$ cat src/rtl/ifr_pkg.sv
// Shared types and default sizing for the instruction fetch register.
package ifr_pkg;

  localparam int unsigned DEF_BYTE_W    = 8;
  localparam int unsigned DEF_NUM_BYTES = 2;

  typedef enum logic [1:0] {
    EMPTY,
    FILL,
    FULL
  } ifr_state_e;

endpackage

$ cat src/rtl/ifr_byte_lane.sv
// One byte lane of the instruction register: loadable register with async clear.
module ifr_byte_lane #(
  parameter int unsigned WIDTH = 8
) (
  input  logic             clk,
  input  logic             rst,
  input  logic             we,
  input  logic [WIDTH-1:0] d,
  output logic [WIDTH-1:0] q
);

  always_ff @(posedge clk or posedge rst) begin
    if (rst) begin
      q <= '0;
    end else if (we) begin
      q <= d;
    end
  end

endmodule

$ cat src/rtl/instruction_fetch_register.sv
// Assembles an instruction from byte lanes by direct lane writes or sequential pushes.
module instruction_fetch_register
  import ifr_pkg::*;
#(
  parameter int unsigned BYTE_W    = DEF_BYTE_W,
  parameter int unsigned NUM_BYTES = DEF_NUM_BYTES,
  localparam int unsigned IW       = BYTE_W * NUM_BYTES,
  localparam int unsigned SEL_W    = $clog2(NUM_BYTES),
  localparam int unsigned CNT_W    = $clog2(NUM_BYTES + 1)
) (
  input  logic              Clock,
  input  logic              Reset,
  input  logic [BYTE_W-1:0] I,
  input  logic              Write,
  input  logic [SEL_W-1:0]  Sel,
  input  logic              Push,
  input  logic              Consume,
  input  logic              Flush,
  output logic [IW-1:0]     IROut,
  output logic              Valid,
  output logic              Ready,
  output logic [CNT_W-1:0]  Count
);

  ifr_state_e           state_q, state_d;
  logic [CNT_W-1:0]     count_q, count_d;
  logic [CNT_W-1:0]     push_lane;
  logic                 push_en;
  logic                 write_en;
  logic [NUM_BYTES-1:0] lane_we;

  always_comb begin
    state_d   = state_q;
    count_d   = count_q;
    push_en   = 1'b0;
    push_lane = '0;
    write_en  = 1'b0;
    if (Flush) begin
      state_d = EMPTY;
      count_d = '0;
    end else if (Write) begin
      // Out-of-range lane index is a no-op, and the write still swallows any push.
      write_en = 32'(Sel) < NUM_BYTES;
    end else if (Push) begin
      unique case (state_q)
        EMPTY: begin
          push_en = 1'b1;
          count_d = CNT_W'(1);
          state_d = FILL;
        end
        FILL: begin
          push_en   = 1'b1;
          push_lane = count_q;
          count_d   = count_q + CNT_W'(1);
          if (count_q == CNT_W'(NUM_BYTES - 1)) begin
            state_d = FULL;
          end
        end
        FULL: begin
          if (Consume) begin
            push_en = 1'b1;
            count_d = CNT_W'(1);
            state_d = FILL;
          end
        end
        default: ;
      endcase
    end else if (Consume && (state_q == FULL)) begin
      state_d = EMPTY;
      count_d = '0;
    end
  end

  always_comb begin
    lane_we = '0;
    for (int k = 0; k < NUM_BYTES; k++) begin
      lane_we[k] = (write_en && (32'(Sel) == 32'(k))) ||
                   (push_en && (32'(push_lane) == 32'(k)));
    end
  end

  always_ff @(posedge Clock or posedge Reset) begin
    if (Reset) begin
      state_q <= EMPTY;
      count_q <= '0;
    end else begin
      state_q <= state_d;
      count_q <= count_d;
    end
  end

  for (genvar g = 0; g < NUM_BYTES; g++) begin : g_lane
    ifr_byte_lane #(
      .WIDTH(BYTE_W)
    ) u_lane (
      .clk(Clock),
      .rst(Reset),
      .we (lane_we[g]),
      .d  (I),
      .q  (IROut[g*BYTE_W +: BYTE_W])
    );
  end

  assign Valid = (state_q == FULL);
  assign Ready = (state_q != FULL);
  assign Count = count_q;

endmodule
$ cat config.mk
export PLATFORM = ihp-sg13g2
export DESIGN_NAME = instruction_fetch_register
export DESIGN_NICKNAME = d
export VERILOG_FILES = /design/src/rtl/ifr_pkg.sv /design/src/rtl/ifr_byte_lane.sv /design/src/rtl/instruction_fetch_register.sv
export SDC_FILE = /design/constraint.sdc
export NUM_CORES = 1
export LEC_CHECK = 0
export BUFFER_PORTS_ARGS = -buffer_cell sg13g2_buf_2
export CAP_MARGIN = 20
export CELL_PAD_IN_SITES_DETAIL_PLACEMENT = 2
export CELL_PAD_IN_SITES_GLOBAL_PLACEMENT = 2
export CORE_UTILIZATION = 25
export CTS_BUF_LIST = sg13g2_buf_4 sg13g2_buf_8
export DETAILED_ROUTE_END_ITERATION = 7
export PLACE_DENSITY = 0.62
export SYNTH_ARGS = -nofsm -noshare
export SYNTH_HDL_FRONTEND = slang
export SYNTH_SLANG_ARGS = --single-unit
$ cat constraint.sdc
create_clock -name Clock -period 2.91 [get_ports Clock]
set_clock_uncertainty 0.15 [all_clocks]
set_input_delay 0 -clock Clock [delete_from_list [all_inputs] [get_ports Clock]]
set_output_delay 0 -clock Clock [all_outputs]
set_load 0.02 [all_outputs]
* Yosys cells after proc, flatten, opt, wreduce, memory -nomap -nowiden
Cells that the tools add are included.
Operators by class: reductions and logical operators 13, bitwise operators 1, eq/ne operators 9, multiplexer cells 22, $add $sub $neg 1
Operators by type and width (count):
- two-way mux 2 bit | 13
- one-hot mux 2 bit (3 select lines) | 2
- inequality test 4 bit, second input constant | 2
- == test 2 x 1 -> 1 bit, second input constant | 3
- two-way mux 1 bit | 6
- logical AND 1 bit | 5
- inequality test 5 x 1 -> 1 bit, second input constant | 1
- AND reduction 5 bit | 1
- zero test 2 bit | 2
- AND reduction 4 bit | 1
- nonzero test 3 bit | 1
- adder 2 x 1 -> 2 bit, second input constant | 1
- == test 2 bit, second input constant | 1
- logical OR 1 bit | 2
- inequality test 2 x 1 -> 1 bit, second input constant | 1
- inequality test 2 bit, second input constant | 1
- one-hot mux 1 bit (2 select lines) | 1
- OR reduction 2 bit | 1
- NOT 1 bit | 1
Storage, ports and cells: register bits 20, input port bits 15, output and inout port bits 20, logic and storage cells 50

* Longest topological paths before layout
Gate-level depths: netlist of the first run.
word-level depth 8, mapped depth 6, depth with buffers taken out 5

* Modules after synthesis
From an unflattened synthesis of the first run, not the netlist that was laid out.
Second synthesis, totals: cells, all modules 76, area total of the unflattened synthesis 1692.8 µm²
Modules (own cells, without submodules):
- ifr_byte_lane | area an instance 587.9 µm², cells an instance 18, sequential area each 391.9 µm², times used 2
- instruction_fetch_register | area an instance 517.1 µm², cells an instance 40, sequential area each 196.0 µm², times used 1

* Worst setup path before layout of the first run
Ideal clock, no wire load.
kind flip-flop to flip-flop, start point register count_q[0] (netlist: Count[0]), end point register g_lane[1].u_lane.q[0], arrival 855 ps, period minus slack after synthesis 1127 ps, path buffers 1, library setup time 122 ps, data required time 2638 ps, path slack 1783 ps, cell stages (with the launch flop) 7, cells stage by stage dfrbpq_1 > inv_1 > or2_1 > nor3_2 > a21o_1 > buf_8 > mux2_1
On the way: longest elaborated chain between the ends 7
RTL lines:
- start: declaration | line instruction_fetch_register.sv:26 | logic [CNT_W-1:0] count_q, count_d;
- start signal: assignment | line instruction_fetch_register.sv:88 | count_q <= count_d;
- two-way mux 2 bit | line instruction_fetch_register.sv:45 | unique case (state_q)
- two-way mux 2 bit | line instruction_fetch_register.sv:44 | end else if (Push) begin
- two-way mux 2 bit | line instruction_fetch_register.sv:41 | end else if (Write) begin
- two-way mux 2 bit | line instruction_fetch_register.sv:38 | if (Flush) begin
- == test 2 x 1 -> 1 bit | line instruction_fetch_register.sv:78 | (push_en && (32'(push_lane) == 32'(k)));
- logical AND 1 bit | line instruction_fetch_register.sv:78
- logical OR 1 bit | line instruction_fetch_register.sv:77 | lane_we[k] = (write_en && (32'(Sel) == 32'(k))) ||
- end signal: assignment | line ifr_byte_lane.sv:14 | q <= '0;
- end signal: assignment | line ifr_byte_lane.sv:16 | q <= d;
- end: declaration | line ifr_byte_lane.sv:9 | output logic [WIDTH-1:0] q
Every way passes these cells. A chain may end at the register's enable or synchronous reset.

* Worst setup path in the final report of the first run
start point register state_q[1], end point register g_lane[1].u_lane.q[2]
On the way: longest elaborated chain between the ends 8, elaborated cells between the ends (all ways) 15, those cells by class eq/ne (3); mux (8); reduce/logical (4)
RTL lines:
- start: declaration | line instruction_fetch_register.sv:25 | ifr_state_e state_q, state_d;
- start signal: assignment | line instruction_fetch_register.sv:87 | state_q <= state_d;
- == test 2 x 1 -> 1 bit / zero test 2 bit (equally long branches) | line instruction_fetch_register.sv:45
- OR reduction 2 bit (no source line) / two-way mux 2 bit (equally long branches)
- one-hot mux 1 bit (2 select lines) / two-way mux 2 bit (equally long branches) | line instruction_fetch_register.sv:45, instruction_fetch_register.sv:44
- two-way mux 1 bit / two-way mux 2 bit (equally long branches) | line instruction_fetch_register.sv:44, instruction_fetch_register.sv:41
- two-way mux 1 bit / two-way mux 2 bit (equally long branches) | line instruction_fetch_register.sv:41, instruction_fetch_register.sv:38
- two-way mux 1 bit / == test 2 x 1 -> 1 bit (equally long branches) | line instruction_fetch_register.sv:38, instruction_fetch_register.sv:78
- logical AND 1 bit (*) | line instruction_fetch_register.sv:78
- logical OR 1 bit (*) | line instruction_fetch_register.sv:77
Mark *: on every way between the ends. The rest lies on a longest branch, timed or not.

==> impl_metrics.csv, run 1 <==
group,metric,value,unit
run_status,status,"finished with violations",
run_status,violations,"hold timing",
placed_design,gp_congestion,0.504,
pwr,power.leakage,274,nW
floorplanning,design.die.area,0.0135,mm^2
synthesis,synthMuxAreaShare,17.6,%
timing,hold_ws,-0.00408,ns
synthesis,synthesis.area,0.00165,mm^2
synthesis,avgSynthCellArea,22.3,um^2
worst_setup_path,path_class,"reg2reg",
grt,track_usage,3.92,%
pwr,vdd_ir_drop_max,1.48,mV
synthesis,yosys-top-cells-count,"20 x dfrbpq_1, 16 x mux2_1, 7 x nor2b_1, 6 x a21oi_1, 4 x nand2b_1",
clock_network,insertion_delay,0.19,ns
detailed_routing,drt_wl_total,3510,um
worst_setup_path,endpoint_kind,"flip-flop",
timing,drv_fanout,0,
detailed_routing,drc,0,
worst_setup_path,crit_slowest_cell,"a21o_1",
detailed_routing,drt_pre_antenna_iters,4,
clock_network,htreeDepth,2,
placed_design,dpl-instance-area,0.00193,mm^2
timing,slew_headroom,89.5,%
timing,setup_viol_count_final,0,
worst_setup_path,cp.required,2.84,ns
detailed_routing,wl_metal2,1690,um
floorplanning,initial_core_util,25.8,%
placed_design,portBuffers,34,
timing,rsz0062_at_grt,"false",
pwr,power,0.727,mW
timing,tightest_slew,0.264,ns
synthesis,syn_inst,74,
floorplanning,tap_cells,0,
detailed_routing,dr_wl_metal4,17,um
timing,hold_viol_final,5,
grt,grt_pass1_vias,877,
synthesis,synth-xor-area-share,0,%
grt,antenna_found_initial,0,
synthesis,synth_comb_area_leader,"multiplexers",
synthesis,synth_ff_type,"dfrbpq_1",
timing,period_needed,1.43,ns
synthesis,ys_ff_latch,20,
timing,fmax,0.698,GHz
detailed_routing,ant_nets,0,
grt,grt_pass1_wl,5660,um
worst_setup_path,start_kind,"flip-flop",
final_layout,stdcell_area,0.00220,mm^2
min_path,holdCritPathClass,"in2async",
clock_network,cts_setup_buffers,0,
detailed_routing,wl_metal3,1800,um
worst_setup_path,path_cells,"buf_1 -> nand2b_1 -> or2_1 -> nor3_2 -> a21o_1 -> mux2_1",
run,maxCapViolCount,0,
final_layout,antenna_cells,0,
clock_network,cts.clk_slew.worst_paths,0.04,ns
clock_network,cts_resized,0,
clock_network,cts.sinks,20,
clock_network,cts_buffers,5,
worst_setup_path,worstPathMaxFanout,8,
synthesis,synth_fp_nets,89,
timing,fin_crit_sh,49.2,%
detailed_routing,routedWlPerCell,27.8,um
detailed_routing,vias,728,
synthesis,synth.most_common_cell,"dfrbpq_1",
floorplanning,core-area,0.00640,mm^2
clock_network,cts_tree,"built",
synthesis,synth_cell_types,15,
detailed_routing,vias_per_cell,5.78,
worst_setup_path,cp.arrival,1.36,ns
synthesis,synth_top_cell_area_share,59.4,%
final_layout,n_fill_cell,430,
final_layout,final_layout_size_suffix_gt1_share,33.3,%
grt,grt.overflow.total,0,
pwr,power_density,330,mW/mm^2
detailed_routing,drtIter0Drc,20,
synthesis,yosys_warnings,1,
timing,final-max-slew-violation-count,0,
placed_design,dp_hpwl,2640,um
final_layout,area_growth,33.4,%
synthesis,synthSimpleGateAreaFrac,11.9,%
grt,grt_start_max_net_pins,9,
floorplanning,num_rows,21,
final_layout,nNetsFinal,143,
synthesis,seq_area_frac_synth,59.4,%
floorplanning,io_pins,35,
clock_network,cts-root-buf,"buf_4",
floorplanning,fp.dieH,116,um
clock_network,clockBufferDepth,2,
worst_setup_path,max_stage_delay,0.27,ns
synthesis,synth_area_leaders,"dfrbpq_1 59%, mux2_1 18%, nor2b_1 3.9%, a21oi_1 3.3%, buf_8 2.9%",
timing,fin_tns_setup,0,ns
floorplanning,fp.dieW,116,um
synthesis,synth_top_area_cell,"dfrbpq_1",
synthesis,synth_compound_area_share,7.26,%
kinds of logic after synthesis:
logic type,Yosys count
compound gates,12
buf+inv,5
flops,20
mux,16
simple gates,21
routing by layer:
metal   part of all wire, %  vias up  global-route usage [%]
Metal1                    -      372                       -
Metal3                   51        6                    6.79
Metal4                 0.48        0                       0
Metal5                    0        -                       0
Metal2                   48      350                    9.20
sequential cells by signal (all words and copies together), names as in the netlist:
| signal | cells |
|---|---|
| g_lane.u_lane.q | 16 |
| Count | 2 |
| state_q | 2 |
area by class of cell:
cell class / instances / area [um^2] / share of cell area (%)
multi-input combinational: 49 / 606 / 27.5
sequential: 20 / 980 / 44.5
clock buffer: 5 / 72.6 / 3.30
timing repair buffer: 49 / 526 / 23.9
inverter: 3 / 16.3 / 0.742
worst paths after layout:
| check | startpoint | endpoint | slack (ns) | cells after the start |
|---|---|---|---|---|
| max reg2reg | state_q[1] | g_lane[1].u_lane.q[2] | 1.48 | 6 |
| min reg2reg | state_q[1] | state_q[1] | 0.16 | 1 |
| min in group Clock | Consume | state_q[0] | 0.06 | 6 |
| max in group asynchronous | Reset | g_lane[0].u_lane.q[2] | 2.32 | 3 |
| min | Reset | g_lane[1].u_lane.q[3] | -0.004 | 2 |
| max | state_q[1] | g_lane[1].u_lane.q[2] | 1.48 | 6 |
where the power goes:
part / switching, mW / internal [mW]
combinational: 0.0711 / 0.0725
clock: 0.0602 / 0.0631
sequential: 0.0211 / 0.439
layout by cell type, fill, tap and decap left out:
cell	n
dfrbpq_1	20
buf_2	34
buf_4	5
mux2_1	16
inv_1	3
nor2_2	1
o21ai_1	3
nor2b_1	7
dlygate4sd3_1	12
buf_1	3
or2_1	2
nor2_1	2
nor3_2	1
a21oi_1	6
nand2b_1	4
a21o_1	3
nand2b_2	1
nand2_1	3
repair_timing:
action,in CTS,in global routing
endpoints found under the setup margin,0,0
hold buffers,12,0
hold endpoints to repair,20,0
through the flow:
step | setup slack, ns | cells | utilization, %
after floorplan | 1.78 | 74 | -
after global placement | 1.57 | 109 | 30.2
after detailed placement | 1.48 | 109 | 30.2
after CTS | 1.46 | 126 | 34.4
after global routing | 1.34 | 126 | 34.4
final | 1.48 | 126 | 34.4
worst max-delay path, delay by kind of cell, from the launching register on:
| kind | cells | cell delay (ns) |
|---|---|---|
| AO/OA/AOI/OAI | 1 | 0.27 |
| AND/OR/NAND/NOR | 3 | 0.37 |
| buffers and inverters | 1 | 0.14 |
| flip-flops | 1 | 0.18 |
| multiplexers | 1 | 0.22 |
Note: power is estimated with default switching activity, not from simulation.
==> run 2: changes to the inputs <==
==> constraint.sdc (replaced) <==
create_clock -name Clock -period 1.4 [get_ports Clock]
set_clock_uncertainty 0.15 [all_clocks]
set_input_delay 0 -clock Clock [delete_from_list [all_inputs] [get_ports Clock]]
set_output_delay 0 -clock Clock [all_outputs]
set_load 0.02 [all_outputs]
==> run 2 against run 1 <==
Effect of this change: the flow now finishes without violations; clock power grew 100%; largest power group unchanged; sequential power increased by 110%; total power increased by 110%; critical path type is now in2reg; final cell count is 0.79% higher.
==> impl_metrics.csv, run 2 (same netlist as run 1, synthesis figures left out) <==
group,metric,value,unit
pwr,p_int,1.20,mW
placed_design,gp_congestion,0.512,
detailed_routing,vias_per_cell,5.69,
floorplanning,num_rows,21,
detailed_routing,wl_metal2,1790,um
final_layout,antenna_cells,0,
worst_setup_path,cp.required,1.32,ns
worst_setup_path,path_class,"in2reg",
floorplanning,initial_core_util,25.8,%
timing,final-max-slew-violation-count,0,
pwr,power.leakage,270,nW
detailed_routing,drtIter0Drc,16,
final_layout,area_growth,34.4,%
clock_network,htreeDepth,2,
floorplanning,tap_cells,0,
clock_network,cts.sinks,20,
grt,grt_pass1_wl,5620,um
floorplanning,fp.dieH,116,um
clock_network,insertion_delay,0.18,ns
timing,hold_ws,0.0655,ns
grt,grt.overflow.total,0,
timing,hold_viol_final,0,
floorplanning,core-area,0.00640,mm^2
timing,rsz0062_at_grt,"false",
final_layout,final_layout_size_suffix_gt1_share,34.6,%
final_layout,largest_register_ffs,16,
clock_network,cts_buffers,5,
worst_setup_path,cpLargestDelayFamily,"buffers and inverters",
grt,antenna_found_initial,0,
min_path,holdCritPathClass,"in2reg",
grt,grt_start_max_net_pins,9,
worst_setup_path,path_cells,"dlygate4sd3_1 -> buf_2 -> nor2b_1 -> nand2b_2 -> nor3_2 -> a21o_1 -> buf_4 -> mux2_1",
worst_setup_path,cp.arrival,1.18,ns
timing,slew_headroom,90.9,%
worst_setup_path,endpoint_kind,"flip-flop",
detailed_routing,dr_wl_metal4,0,um
clock_network,clockBufferDepth,2,
placed_design,portBuffers,34,
floorplanning,fp.dieW,116,um
detailed_routing,drt_wl_total,3540,um
min_path,hold_depth,6,
worst_setup_path,path_buf_inv,3,
pwr,p_clk_share,16.5,%
timing,period_needed,1.26,ns
final_layout,nNetsFinal,144,
worst_setup_path,start_kind,"input pin",
timing,tightest_slew,0.227,ns
worst_setup_path,crit_slowest_cell,"dlygate4sd3_1",
clock_network,cts.clk_slew.worst_paths,0.04,ns
placed_design,dp_hpwl,2820,um
run,maxCapViolCount,0,
pwr,switching_share,20.8,%
detailed_routing,drc,0,
worst_setup_path,path_depth,8,
floorplanning,io_pins,35,
pwr,vdd_ir_drop_max,3.60,mV
worst_setup_path,critPathLaunch,"Flush",
final_layout,stdcell_area,0.00222,mm^2
timing,fmax,0.795,GHz
worst_setup_path,r2r-end,"g_lane[1].u_lane.q[3]",
final_layout,mostFrequentLayoutCell,"buf_2",
timing,setup_viol_count_final,0,
worst_setup_path,worstPathMaxFanout,8,
grt,grt_pass1_vias,867,
run_status,status,"finished, final reports clean",
detailed_routing,drt_pre_antenna_iters,2,
placed_design,dpl-instance-area,0.00195,mm^2
detailed_routing,wl_metal3,1760,um
clock_network,cts_tree,"built",
timing,fin_crit_sh,89.9,%
detailed_routing,vias,722,
worst_setup_path,worstReg2RegStart,"state_q[0]",
pwr,power_density,682,mW/mm^2
final_layout,n_fill_cell,440,
worst_setup_path,max_stage_delay,0.36,ns
worst_setup_path,cp-endpoint,"g_lane[1].u_lane.q[3]",
pwr,seqPwrFrac,63.5,%
pwr,p_comb_share,20.0,%
timing,fin_tns_setup,0,ns
timing,drv_fanout,0,
worst_setup_path,rrSetupSlack,0.16,ns
grt,track_usage,3.80,%
detailed_routing,routedWlPerCell,27.9,um
pwr,p_sw,0.315,mW
detailed_routing,ant_nets,0,
worst_setup_path,r2r_cells,6,
floorplanning,design.die.area,0.0135,mm^2
clock_network,cts-root-buf,"buf_4",
final_layout,mostFrequentLayoutCells,"34 x buf_2, 20 x dfrbpq_1, 16 x mux2_1, 12 x dlygate4sd3_1, 7 x nor2b_1",
clock_network,cts_setup_buffers,0,
final_layout,top_register,"g_lane.u_lane.q",
min_path,min_from,"Consume",
==> run 2: cell types whose count changed in the layout (fill, tap and decap cells not counted) <==
| cell | before | now |
|---|---|---|
| buf_4 | 5 | 6 |
| a21o_2 | 0 | 1 |
| a21o_1 | 3 | 2 |
==> run 2: cell type report <==
class	instances	area (um^2)	area share, %
inverters	3	16.3	0.736
multi-input cells	49	608	27.4
repair buffers	50	541	24.4
flip-flops and latches	20	980	44.2
clock buffers	5	72.6	3.27
==> run 2: how the worst min path moves through the flow <==
stage	endpoint	slack [ns]
floorplan	g_lane[0].u_lane.q[0]	-0.02
global placement	g_lane[0].u_lane.q[0]	0.05
detailed placement	g_lane[1].u_lane.q[2]	0.05
CTS	Count[1]	0.06
global route	Count[1]	0.09
finish	state_q[0]	0.07
==> run 2: power by group through the flow <==
stage / Combinational (mW) / Sequential, mW / Clock (mW)
floorplan: 0.113 / 1.01 / 0
global placement: 0.283 / 0.965 / 0
detailed placement: 0.287 / 0.970 / 0
CTS: 0.309 / 0.963 / 0.259
global route: 0.331 / 0.972 / 0.279
finish: 0.302 / 0.960 / 0.250
==> run 2: timing repair <==
item,CTS,global route
endpoints found under the hold margin,24,0
hold buffers,12,0
setup endpoints to repair,0,8
resized for setup,0,1
==> run 2: worst register-to-register path, stage by stage (launching register included) <==
cell      delay [ns]
dfrbpq_1        0.24
nand2b_1        0.10
or2_1           0.13
nor3_2          0.10
a21o_1          0.10
buf_4           0.12
mux2_1          0.17
==> run 2: per-stage QoR <==
| step | util (%) | worst slack [ns] | total power [mW] | cells |
|---|---|---|---|---|
| after detailed placement | 30.4 | 0.0684 | 1.26 | 110 |
| after CTS | 34.6 | 0.0154 | 1.53 | 127 |
| after floorplan | - | 0.273 | 1.13 | 74 |
| after global placement | 30.4 | 0.0881 | 1.25 | 110 |
| after global routing | 34.6 | 0.0627 | 1.58 | 127 |
| final | 34.6 | 0.142 | 1.51 | 127 |
==> run 2: layer usage <==
layer   part of all wire [%]  global-route usage (%)
Metal2                    50                    8.61
Metal3                    50                    6.81
Metal5                     0                       0
Metal4                     0                       0
==> run 3: changes to the inputs <==
--- a/config.mk
+++ b/config.mk
@@ -11,8 +11,9 @@
 export CELL_PAD_IN_SITES_GLOBAL_PLACEMENT = 2
 export CORE_UTILIZATION = 25
 export CTS_BUF_LIST = sg13g2_buf_4 sg13g2_buf_8
+export CTS_CLUSTER_SIZE = 7
 export DETAILED_ROUTE_END_ITERATION = 7
-export PLACE_DENSITY = 0.62
+export PLACE_DENSITY_LB_ADDON = 0.15
 export SYNTH_ARGS = -nofsm -noshare
 export SYNTH_HDL_FRONTEND = slang
 export SYNTH_SLANG_ARGS = --single-unit
==> run 3 against run 2 <==
Effect of this change: via count is 2.5% lower; design area increased by 1.1%; setup slack better by 0.021 ns; sequential cell count stayed put; clock power increased by 4%; utilization rose by 0.37 points; largest cell class unchanged; die area unchanged; first-iteration DRC count is 13% higher; non-clock buffer count is 2 higher.
==> impl_metrics.csv, run 3 (same netlist as run 1, synthesis figures left out) <==
group,metric,value,unit
worst_setup_path,endpoint_kind,"flip-flop",
pwr,power.leakage,271,nW
worst_setup_path,path_buf_inv,1,
detailed_routing,drt_wl_total,3660,um
clock_network,cts.clk_slew.worst_paths,0.04,ns
grt,grt_pass1_vias,863,
min_path,whs_endpoint,"state_q[1]",
worst_setup_path,cpLargestDelayFamily,"simple AND/OR/NAND/NOR gates",
final_layout,top_register,"g_lane.u_lane.q",
worst_setup_path,r2r-end,"g_lane[1].u_lane.q[7]",
timing,setup_viol_count_final,0,
clock_network,htreeDepth,2,
min_path,holdCritPathClass,"in2reg",
clock_network,cts_tree,"built",
final_layout,mostFrequentLayoutCells,"34 x buf_2, 20 x dfrbpq_1, 16 x mux2_1, 13 x dlygate4sd3_1, 7 x nor2b_1",
grt,track_usage,4.01,%
floorplanning,design.die.area,0.0135,mm^2
timing,hold_ws,0.00148,ns
clock_network,clockBufferDepth,2,
min_path,hold_depth,5,
final_layout,area_growth,35.9,%
floorplanning,initial_core_util,25.8,%
timing,final-max-slew-violation-count,0,
floorplanning,core-area,0.00640,mm^2
grt,grt_pass1_wl,5920,um
floorplanning,fp.dieH,116,um
pwr,power_density,678,mW/mm^2
detailed_routing,vias_per_cell,5.46,
timing,period_needed,1.24,ns
worst_setup_path,path_depth,6,
final_layout,finalNonFillerCells,129,
floorplanning,num_rows,21,
final_layout,nNetsFinal,146,
worst_setup_path,worstReg2RegStart,"state_q[1]",
placed_design,gp_congestion,0.500,
floorplanning,io_pins,35,
timing,fmax,0.808,GHz
clock_network,cts_setup_buffers,0,
grt,antenna_found_initial,0,
floorplanning,tap_cells,0,
worst_setup_path,crit_slowest_cell,"dfrbpq_1",
grt,grt_start_max_net_pins,9,
run_status,status,"finished, final reports clean",
min_path,min_from,"Push",
final_layout,n_fill_cell,438,
timing,tightest_slew,0.222,ns
floorplanning,fp.dieW,116,um
worst_setup_path,critPathLaunch,"state_q[1]",
worst_setup_path,path_cells,"nand2b_1 -> or2_1 -> nor3_2 -> a21o_1 -> buf_4 -> mux2_1",
detailed_routing,drtIter0Drc,18,
timing,slew_headroom,91.1,%
grt,grt.overflow.total,0,
detailed_routing,routedWlPerCell,28.4,um
worst_setup_path,cp.arrival,1.16,ns
clock_network,cts.sinks,20,
worst_setup_path,start_kind,"flip-flop",
worst_setup_path,path_class,"reg2reg",
timing,fin_crit_sh,88.4,%
clock_network,cts_buffers,5,
placed_design,dp_hpwl,2810,um
final_layout,antenna_cells,0,
worst_setup_path,r2r_cells,6,
detailed_routing,drc,0,
pwr,vdd_ir_drop_max,4.73,mV
timing,hold_viol_final,0,
final_layout,final_layout_size_suffix_gt1_share,34.1,%
clock_network,cts-root-buf,"buf_4",
clock_network,insertion_delay,0.19,ns
placed_design,portBuffers,34,
detailed_routing,ant_nets,0,
worst_setup_path,worstPathMaxFanout,8,
run,maxCapViolCount,0,
timing,drv_fanout,0,
pwr,power,1.52,mW
final_layout,mostFrequentLayoutCell,"buf_2",
worst_setup_path,rrSetupSlack,0.16,ns
timing,fin_tns_setup,0,ns
detailed_routing,vias,704,
final_layout,largest_register_ffs,16,
worst_setup_path,max_stage_delay,0.22,ns
placed_design,place_inst,111,
detailed_routing,drt_pre_antenna_iters,2,
worst_setup_path,cp.required,1.32,ns
timing,rsz0062_at_grt,"false",
-- run 3: changes by cell type in the layout (fill, tap and decap cells not counted) --
cell,delta
dlygate4sd3_1,+1
buf_1,+1
-- run 3: cell type report --
type                    instances  area [um^2]  share of cell area, %
multi-input cells              49          608                   27.1
flip-flops and latches         20          980                   43.7
repair buffers                 52          564                   25.2
inverters                       3         16.3                  0.729
clock buffers                   5         72.6                   3.24
-- run 3: power breakdown --
part / switching, mW / internal (mW) / total [mW]
logic: 0.148 / 0.155 / 0.304
registers: 0.0445 / 0.912 / 0.956
clock network: 0.127 / 0.131 / 0.259
total: 0.320 / 1.20 / 1.52
-- run 3: repair_timing --
action                                  CTS  global route
endpoints found under the setup margin    0             1
endpoints found under the hold margin    23             0
hold buffers                             13             0
gates resized for setup                   0             1
-- run 3: routing by layer --
layer | global-route usage (%) | wire (um)
Metal5 | 0 | 0
Metal4 | 0 | 13
Metal3 | 6.48 | 1580
Metal2 | 10.0 | 2060
-- run 3: how the worst max path moves through the flow --
stage / slack (ns) / endpoint
finish: 0.16 / g_lane[1].u_lane.q[7]
global route: 0.07 / g_lane[1].u_lane.q[0]
CTS: 0.07 / g_lane[0].u_lane.q[2]
detailed placement: 0.11 / g_lane[0].u_lane.q[6]
global placement: 0.10 / g_lane[0].u_lane.q[5]
floorplan: 0.27 / g_lane[1].u_lane.q[0]
-- run 3: worst register-to-register path, stage delays in order, from the launching register on --
cell	delay (ns)
dfrbpq_1	0.22
nand2b_1	0.11
or2_1	0.13
nor3_2	0.11
a21o_1	0.10
buf_4	0.13
mux2_1	0.17
-- run 3: through the flow --
step	area [um^2]	util [%]	setup slack (ns)
finish	2240	35.0	0.162
global route	2240	35.0	0.0714
CTS	2240	35.0	0.0732
detailed placement	1950	30.5	0.107
global placement	1950	30.5	0.104
floorplan	1650	-	0.273
